### src/rtl/laser_host.sv
// Host-side driver and scorer for the two-circle laser coverage engine.
// Buffers a 40-point frame, streams it to the engine, then scores the returned circles.
module laser_host #(
    parameter int NPTS    = 40,
    parameter int R2      = 16,
    parameter int TIMEOUT = 20000
) (
    input  logic        CLK,
    input  logic        RST,
    input  logic        in_valid,
    output logic        in_ready,
    input  logic [3:0]  in_x,
    input  logic [3:0]  in_y,
    output logic        LRST,
    output logic [3:0]  X,
    output logic [3:0]  Y,
    input  logic        DONE,
    input  logic [3:0]  C1X,
    input  logic [3:0]  C1Y,
    input  logic [3:0]  C2X,
    input  logic [3:0]  C2Y,
    output logic        res_valid,
    input  logic        res_ready,
    output logic [7:0]  res_c1,
    output logic [7:0]  res_c2,
    output logic [5:0]  res_score,
    output logic [15:0] res_cycles,
    output logic        res_timeout
);
    localparam int IW = $clog2(NPTS);
    localparam logic [IW-1:0] LAST    = IW'(NPTS - 1);
    localparam logic [15:0]   TO_LAST = 16'(TIMEOUT - 1);

    typedef enum logic [2:0] {
        ST_LOAD,
        ST_STREAM,
        ST_WAIT,
        ST_SCORE,
        ST_REPORT
    } state_t;

    state_t        state_q;
    logic [7:0]    buf_q [NPTS];
    logic [IW-1:0] idx_q;
    logic [15:0]   wait_q;
    logic [5:0]    acc_q;
    logic          lrst_q;
    logic [3:0]    x_q, y_q;
    logic          rv_q, to_q;
    logic [7:0]    c1_q, c2_q;
    logic [5:0]    score_q;
    logic [15:0]   cycles_q;

    logic [IW-1:0] rd_idx_d;
    logic [7:0]    pt_d;
    logic          hit_d;
    logic          load_fire_d;

    function automatic logic in_circle(input logic [3:0] px, input logic [3:0] py,
                                       input logic [3:0] cx, input logic [3:0] cy);
        logic [3:0] dx, dy;
        logic [7:0] sx, sy;
        logic [8:0] d2;
        dx = (px >= cx) ? px - cx : cx - px;
        dy = (py >= cy) ? py - cy : cy - py;
        sx = {4'd0, dx} * {4'd0, dx};
        sy = {4'd0, dy} * {4'd0, dy};
        d2 = {1'b0, sx} + {1'b0, sy};
        return d2 <= 9'(R2);
    endfunction

    // One read port serves streaming (look one point ahead) and scoring.
    always_comb begin
        load_fire_d = (state_q == ST_LOAD) && in_valid;
        rd_idx_d    = idx_q;
        if (state_q == ST_LOAD)
            rd_idx_d = '0;
        else if (state_q == ST_STREAM && idx_q != LAST)
            rd_idx_d = idx_q + IW'(1);
        pt_d  = buf_q[rd_idx_d];
        hit_d = in_circle(pt_d[7:4], pt_d[3:0], c1_q[7:4], c1_q[3:0]) ||
                in_circle(pt_d[7:4], pt_d[3:0], c2_q[7:4], c2_q[3:0]);
    end

    always_ff @(posedge CLK) begin
        if (load_fire_d)
            buf_q[idx_q] <= {in_x, in_y};
    end

    always_ff @(posedge CLK or posedge RST) begin
        if (RST) begin
            state_q  <= ST_LOAD;
            idx_q    <= '0;
            wait_q   <= '0;
            acc_q    <= '0;
            lrst_q   <= 1'b1;
            x_q      <= '0;
            y_q      <= '0;
            rv_q     <= 1'b0;
            to_q     <= 1'b0;
            c1_q     <= '0;
            c2_q     <= '0;
            score_q  <= '0;
            cycles_q <= '0;
        end else begin
            case (state_q)
                ST_LOAD: begin
                    if (in_valid) begin
                        if (idx_q == LAST) begin
                            state_q <= ST_STREAM;
                            idx_q   <= '0;
                            lrst_q  <= 1'b0;
                            x_q     <= pt_d[7:4];
                            y_q     <= pt_d[3:0];
                        end else begin
                            idx_q <= idx_q + IW'(1);
                        end
                    end
                end
                ST_STREAM: begin
                    if (idx_q == LAST) begin
                        state_q <= ST_WAIT;
                        idx_q   <= '0;
                        x_q     <= '0;
                        y_q     <= '0;
                        wait_q  <= '0;
                    end else begin
                        idx_q <= idx_q + IW'(1);
                        x_q   <= pt_d[7:4];
                        y_q   <= pt_d[3:0];
                    end
                end
                ST_WAIT: begin
                    // DONE takes priority over a timeout landing on the same cycle.
                    if (DONE) begin
                        c1_q     <= {C1X, C1Y};
                        c2_q     <= {C2X, C2Y};
                        cycles_q <= wait_q;
                        lrst_q   <= 1'b1;
                        acc_q    <= '0;
                        idx_q    <= '0;
                        state_q  <= ST_SCORE;
                    end else if (wait_q == TO_LAST) begin
                        lrst_q   <= 1'b1;
                        to_q     <= 1'b1;
                        score_q  <= '0;
                        c1_q     <= '0;
                        c2_q     <= '0;
                        cycles_q <= 16'(TIMEOUT);
                        rv_q     <= 1'b1;
                        state_q  <= ST_REPORT;
                    end else if (wait_q != 16'hFFFF) begin
                        wait_q <= wait_q + 16'd1;
                    end
                end
                ST_SCORE: begin
                    acc_q <= acc_q + {5'd0, hit_d};
                    if (idx_q == LAST) begin
                        score_q <= acc_q + {5'd0, hit_d};
                        rv_q    <= 1'b1;
                        idx_q   <= '0;
                        state_q <= ST_REPORT;
                    end else begin
                        idx_q <= idx_q + IW'(1);
                    end
                end
                ST_REPORT: begin
                    if (res_ready) begin
                        rv_q    <= 1'b0;
                        to_q    <= 1'b0;
                        idx_q   <= '0;
                        state_q <= ST_LOAD;
                    end
                end
                default: state_q <= ST_LOAD;
            endcase
        end
    end

    assign in_ready    = (state_q == ST_LOAD);
    assign LRST        = lrst_q;
    assign X           = x_q;
    assign Y           = y_q;
    assign res_valid   = rv_q;
    assign res_c1      = c1_q;
    assign res_c2      = c2_q;
    assign res_score   = score_q;
    assign res_cycles  = cycles_q;
    assign res_timeout = to_q;

endmodule

### config.mk
export PLATFORM = ihp-sg13g2
export DESIGN_NAME = laser_host
export DESIGN_NICKNAME = d
export VERILOG_FILES = /design/src/rtl/laser_host.sv
export SDC_FILE = /design/constraint.sdc
export NUM_CORES = 1
export LEC_CHECK = 0
export BUFFER_PORTS_ARGS = -buffer_cell sg13g2_buf_2
export CORE_MARGIN = 24
export CORE_UTILIZATION = 57
export DETAILED_ROUTE_END_ITERATION = 12
export MAX_ROUTING_LAYER = Metal4
export PLACE_DENSITY = 0.86
export SYNTH_ARGS = -nofsm -noshare
export SYNTH_HDL_FRONTEND = slang
export SYNTH_SLANG_ARGS = --single-unit
export TNS_END_PERCENT = 5
### constraint.sdc
create_clock -name CLK -period 8 [get_ports CLK]
set_input_delay 1.2 -clock CLK [delete_from_list [all_inputs] [get_ports CLK]]
set_output_delay 1.2 -clock CLK [all_outputs]
set_load 0.02 [all_outputs]
==> results.yml, run 1 <==
status:
  outcome: "finished clean"
clock_network:
  cts_hold_buffers: 0
  cts_tree: "done"
  numCtsBuffers: 59
  cts_setup_buffers: 0
  cts_root_buffer: "buf_16"
  post_cts_resized: 0
  clk_pin_slew_ns: 0.02
  clk_latency_ns: 0.29
  cts_sinks: 400
  clockBufferDepth: 3
  h-tree-depth: 3
sta:
  tightest_slew_ns: 1.10
  fin_tns_setup_ns: 0
  drv_slew: 0
  finalCriticalPeriod_ns: 6.64
  fin_skew_ns: 0.00881
  period_share_pct: 83.0
  max-slew-margin-rel_pct: 56.1
  timing.fmax_mhz: 151
  setup_violations: 0
  drv_fanout: 0
  hold_viol_final: 0
  rsz0062_at_grt: "no"
logic_synthesis:
  synth_top_area_share_pct: 43.8
  ys_top_cells_by_count: "dfrbpq_1 (400), mux2_1 (350), buf_1 (199)"
  syn_inst: 2603
  yosysUniqueCellTypes: 41
  syn_area_per_cell_sq_um: 17.2
  synth_ff_type: "dfrbpq_1"
  ys_warn_count: 1
  synth_most_common_cell: "dfrbpq_1"
  ys_ff_latch: 400
  synth_top_cell_by_area: "dfrbpq_1"
  syn_area_sq_mm: 0.0448
  seq_area_frac_synth_pct: 43.8
  synthTopCellsByArea: "dfrbpq_1 (44%), mux2_1 (14%), o21ai_1 (3.4%), mux4_1 (3.4%), buf_1 (3.2%)"
drt:
  dr.first_iter.drc_count: 2009
  wirelength_um: 100000
  drt-metal2-wl_um: 46400
  drt-pass1-iter-count: 5
  metal3_length_um: 43100
  avgViaCountPerCell: 7.23
  drc: 0
  wl_metal4_um: 10500
  vias: 21100
  wl_per_cell_um: 34.2
  drtAntennaViolNets: 0
floorplanning:
  core_region_area_sq_mm: 0.0772
  initial_core_util_pct: 58.0
  chipWidth_um: 328
  dieArea_sq_mm: 0.108
  pin_count: 79
  tap_cells: 0
  die_y_um: 328
  rows: 73
place:
  place_congestion: 0.704
  dpl.hpwl_um: 75900
  io_buffer_count: 78
global_routing:
  grt_usage_pct: 16.3
  grt.overflow.total: 0
  antenna_found_initial: 0
  grt_pass1_vias: 20500
  grt_max_degree: 9
  grt_pass1_wl_um: 151000
power:
  vdd_drop_max_mv: 6.57
  power_mw: 6.90
  power_leakage_nw: 2120
  powerDensity_mw_per_mm2: 142
run:
  drv_cap: 0
setup_path:
  critPathBufInv: 7
  crit_type: "reg2reg"
  end_kind: "register"
  cp-start-kind: "register"
  crit_family: "compound AO/OA/AOI/OAI gates"
  required_ns: 8.17
  slowest_delay_ns: 0.79
  reg2reg_slack_ns: 1.36
  worstPathMaxFanout: 8
  cp_slowest_cell: "a221oi_1"
  arrival_ns: 6.81
  critPathMostFrequentCell: "buf_1"
layout:
  fill_cells: 3575
  syn2layout_area_growth_pct: 8.43
  multi_input_area_sq_mm: 0.0206
  seq_area_sq_mm: 0.0196
  finish.utilization_pct: 62.9
  drive_gt1_share_pct: 6.23
  diodes: 0
  nNetsFinal: 2947
worst_hold_path:
  hold_class: "reg2reg"
[final timing paths]
check	endpoint	cells after the start	start
max in group asynchronous	res_c1[3]$_DFFE_PP0P_	5	RST
min in group asynchronous	wait_q[15]$_DFFE_PP0P_	3	RST
max	res_score[5]$_DFFE_PP0P_	30	idx_q[0]$_DFFE_PP0P_
max reg2reg	res_score[5]$_DFFE_PP0P_	30	idx_q[0]$_DFFE_PP0P_
min	res_cycles[10]$_DFFE_PP0P_	2	res_cycles[10]$_DFFE_PP0P_
min reg2reg	res_cycles[10]$_DFFE_PP0P_	2	res_cycles[10]$_DFFE_PP0P_
[final cells by class]
class                      count  share of cell area (%)
multi-input combinational   1692                    42.5
sequential                   400                    40.3
tie                          320                    4.78
clock buffer                  65                    6.07
inverter                     169                    1.91
timing repair buffer         276                    4.42
[report_power, final]
group | internal [mW] | total (mW) | switching [mW]
clock | 1.18 | 1.79 | 0.608
sequential | 3.07 | 3.19 | 0.123
combinational | 0.751 | 1.92 | 1.17
total | 5.00 | 6.90 | 1.90
[through the flow]
step	instances	hold WS (ns)	worst slack [ns]	cell area, sq um
after floorplan	2922	0.279	3.92	47100
after global placement	2857	0.271	1.96	45600
after detailed placement	2857	0.277	1.63	45600
after CTS	2922	0.284	1.61	48600
after global routing	2922	0.294	0.977	48600
final	2922	0.282	1.36	48600
[state kept, by name, indices dropped and copies added (netlist names)]
register / flops
res_cycles: 16
res_timeout: 1
X: 4
LRST: 1
res_c1: 8
res_valid: 1
res_score: 6
buf_q: 320
idx_q: 6
res_c2: 8
wait_q: 16
acc_q: 6
Y: 4
state_q: 3
[placed cells by master (no fill, tap or decap), drive strengths merged]
cell type and instances:
a221oi 77, or4 15, nand2b 49, nor2b 14, nor4 37, nand3 77
inv 169, tiehi 320, a21oi 92, buf 341, xnor2 25, nand3b 11
and4 13, nor3 80, dfrbpq 400, nor2 149, nand2 196, nand4 43
xor2 6, or3 14, and3 27, or2 26, mux2 350, a21o 41
a22oi 93, mux4 40, and2 48, o21ai 169
[routing by layer]
| metal | part of all wire, % | global-route usage (%) | up-vias |
|---|---|---|---|
| Metal5 | 0 | - | - |
| Metal4 | 10 | 1.58 | 0 |
| Metal3 | 43 | 18.2 | 1506 |
| Metal2 | 46 | 28.8 | 9885 |
| Metal1 | - | - | 9746 |
[worst register-to-register path, delay by kind of cell (launching register included)]
family,cells,stage delay [ns]
flip-flops,1,0.18
AND/OR/NAND/NOR,11,1.41
AO/OA/AOI/OAI,9,2.48
multiplexers,2,0.52
buffers and inverters,7,1.81
XOR/XNOR,1,0.12
[cells by family after synthesis]
group,count (synthesis),synth area share (%)
xor+xnor,31,1.00
other cells,1,0.0162
buf+inv,510,10.2
simple gates,799,16.2
compound gates,472,11.3
mux,390,17.6
flops,400,43.8
(Power assumes the default switching activity.)
==> inputs of run 2 (changes only) <==
--- a/config.mk
+++ b/config.mk
@@ -10,7 +10,7 @@
 export CORE_UTILIZATION = 57
 export DETAILED_ROUTE_END_ITERATION = 12
 export MAX_ROUTING_LAYER = Metal4
-export PLACE_DENSITY = 0.86
+export PLACE_DENSITY = 0.89
 export SYNTH_ARGS = -nofsm -noshare
 export SYNTH_HDL_FRONTEND = slang
 export SYNTH_SLANG_ARGS = --single-unit
==> constraint.sdc (replaced) <==
create_clock -name CLK -period 6.1 [get_ports CLK]
set_input_delay 0.915 -clock CLK [delete_from_list [all_inputs] [get_ports CLK]]
set_output_delay 0.915 -clock CLK [all_outputs]
set_load 0.02 [all_outputs]
==> run 2 against run 1 <==
Compared with the run above: combinational power rose by 34%; non-clock buffer count grew 28; die area unchanged; design area rose by 0.52%; fmax grew 13%; utilization grew 0.33 points; critical path depth is 5 lower; first-iteration DRC count up 17%; worst setup slack got worse by 1.1 ns; highest routed layer unchanged; count of clock-buffer cells in the layout stayed put.
==> results.yml, run 2 (synthesis results as in run 1) <==
run:
  drv_cap: 0
power:
  powerDensity_mw_per_mm2: 187
  vdd_drop_max_mv: 12.8
  power_mw: 9.11
  power_leakage_nw: 2120
place:
  place_congestion: 0.759
  dpl.hpwl_um: 76200
  io_buffer_count: 78
  placed_area_sq_mm: 0.0457
  place_ws_ns: 0.316
  dpl.cell_count: 2865
clock_network:
  clk_pin_slew_ns: 0.03
  cts_sinks: 400
  cts_root_buffer: "buf_16"
  clk_latency_ns: 0.29
  h-tree-depth: 3
  numCtsBuffers: 59
  clockBufferDepth: 3
  cts_tree: "done"
  cts_hold_buffers: 0
global_routing:
  grt.overflow.total: 0
  antenna_found_initial: 0
  grt_pass1_vias: 20700
  grt_pass1_wl_um: 153000
  grt_max_degree: 9
  grt_usage_pct: 16.5
setup_path:
  required_ns: 6.27
  cp-start-kind: "register"
  end_kind: "register"
  slowest_delay_ns: 0.42
  reg2reg_slack_ns: 0.23
  cp_slowest_cell: "a221oi_1"
  rr_worst_depth: 25
  worstPathMaxFanout: 7
  r2r_end: "res_score[5]$_DFFE_PP0P_"
  crit_type: "reg2reg"
  r2r-start: "idx_q[4]$_DFFE_PP0P_"
  arrival_ns: 6.03
  critPathMostFrequentCell: "a221oi_1"
status:
  outcome: "finished clean"
worst_hold_path:
  hold_class: "reg2reg"
  min_from: "X[2]$_DFFE_PP0P_"
  hold_depth: 2
  min_to: "X[2]$_DFFE_PP0P_"
sta:
  period_share_pct: 96.2
  fin_skew_ns: 0.00687
  setup_violations: 0
  setup_slack_ns: 0.233
  whs_ns: 0.286
  drv_slew: 0
  tightest_slew_ns: 1.04
  finalCriticalPeriod_ns: 5.87
  hold_viol_final: 0
  timing.fmax_mhz: 170
  max-slew-margin-rel_pct: 58.4
  drv_fanout: 0
floorplanning:
  core_region_area_sq_mm: 0.0772
  die_y_um: 328
  chipWidth_um: 328
  tap_cells: 0
  rows: 73
  pin_count: 79
  dieArea_sq_mm: 0.108
  initial_core_util_pct: 58.0
layout:
  drive_gt1_share_pct: 6.61
  fin_area_sq_mm: 0.0488
  stdcell_count: 2950
  syn2layout_area_growth_pct: 9.00
  nNetsFinal: 2975
  top_register: "buf_q"
  layout_common_cells: "dfrbpq_1 (400), mux2_1 (350), tiehi (320)"
  diodes: 0
  largest_register_ffs: 320
  final_common_cell: "dfrbpq_1"
drt:
  vias: 21500
  dr.first_iter.drc_count: 2347
  wirelength_um: 102000
  drtAntennaViolNets: 0
  drt-pass1-iter-count: 5
  wl_per_cell_um: 34.4
  avgViaCountPerCell: 7.29
  drc: 0
-- run 2: cell count changes in the layout (fill, tap and decap cells not counted), sizes merged --
cell / before / now
buf: 341 / 369
-- run 2: where the power goes --
group / switching, mW / total (mW) / internal [mW]
logic: 1.57 / 2.58 / 1.01
registers: 0.157 / 4.18 / 4.02
clock network: 0.805 / 2.35 / 1.55
total: 2.53 / 9.11 / 6.58
-- run 2: area by class of cell --
class | count | area [sq um]
clock buffer | 65 | 2950
fill | 3553 | 28400
inverter | 169 | 927
multi-input combinational | 1692 | 20600
sequential | 400 | 19600
tie | 320 | 2320
timing repair buffer | 304 | 2400
-- run 2: worst max-delay path, delay by kind of cell, from the launching register on --
| kind | cells | cell delay (ns) |
|---|---|---|
| and+or+nand+nor | 12 | 2.15 |
| muxes | 2 | 0.42 |
| buffers and inverters | 2 | 0.38 |
| DFF | 1 | 0.25 |
| AOI/OAI and AO/OA | 9 | 2.55 |
-- run 2: worst max-delay path by stage --
stage / from / to / slack (ns) / cells after the start
after detailed placement: state_q[2]$_DFFE_PP0P_ / res_score[5]$_DFFE_PP0P_ / 0.32 / 30
after floorplan: state_q[2]$_DFFE_PP0P_ / res_score[5]$_DFFE_PP0P_ / 2.02 / 35
after global placement: state_q[2]$_DFFE_PP0P_ / res_score[5]$_DFFE_PP0P_ / 0.51 / 30
after global routing: state_q[2]$_DFFE_PP0P_ / res_score[5]$_DFFE_PP0P_ / -0.02 / 29
after CTS: state_q[2]$_DFFE_PP0P_ / res_score[5]$_DFFE_PP0P_ / 0.27 / 27
final: idx_q[4]$_DFFE_PP0P_ / res_score[5]$_DFFE_PP0P_ / 0.23 / 25
-- run 2: routing by layer --
layer,GRT usage (%),vias up,wire (um)
Metal2,28.9,10100,46600
Metal3,18.3,1589,43500
Metal4,2.01,0,11500
Metal1,-,9811,-
Metal5,-,-,0
-- run 2: metrics by stage --
stage | setup TNS (ns) | utilization (%)
CTS | 0 | 63.0
floorplan | 0 | -
global route | -0.0473 | 63.2
detailed placement | 0 | 59.2
global placement | 0 | 59.2
finish | 0 | 63.2
-- run 2: timing repair --
item	4_1_cts	5_1_grt
setup buffers	0	20
resized for setup	0	3
setup endpoints to repair	0	12
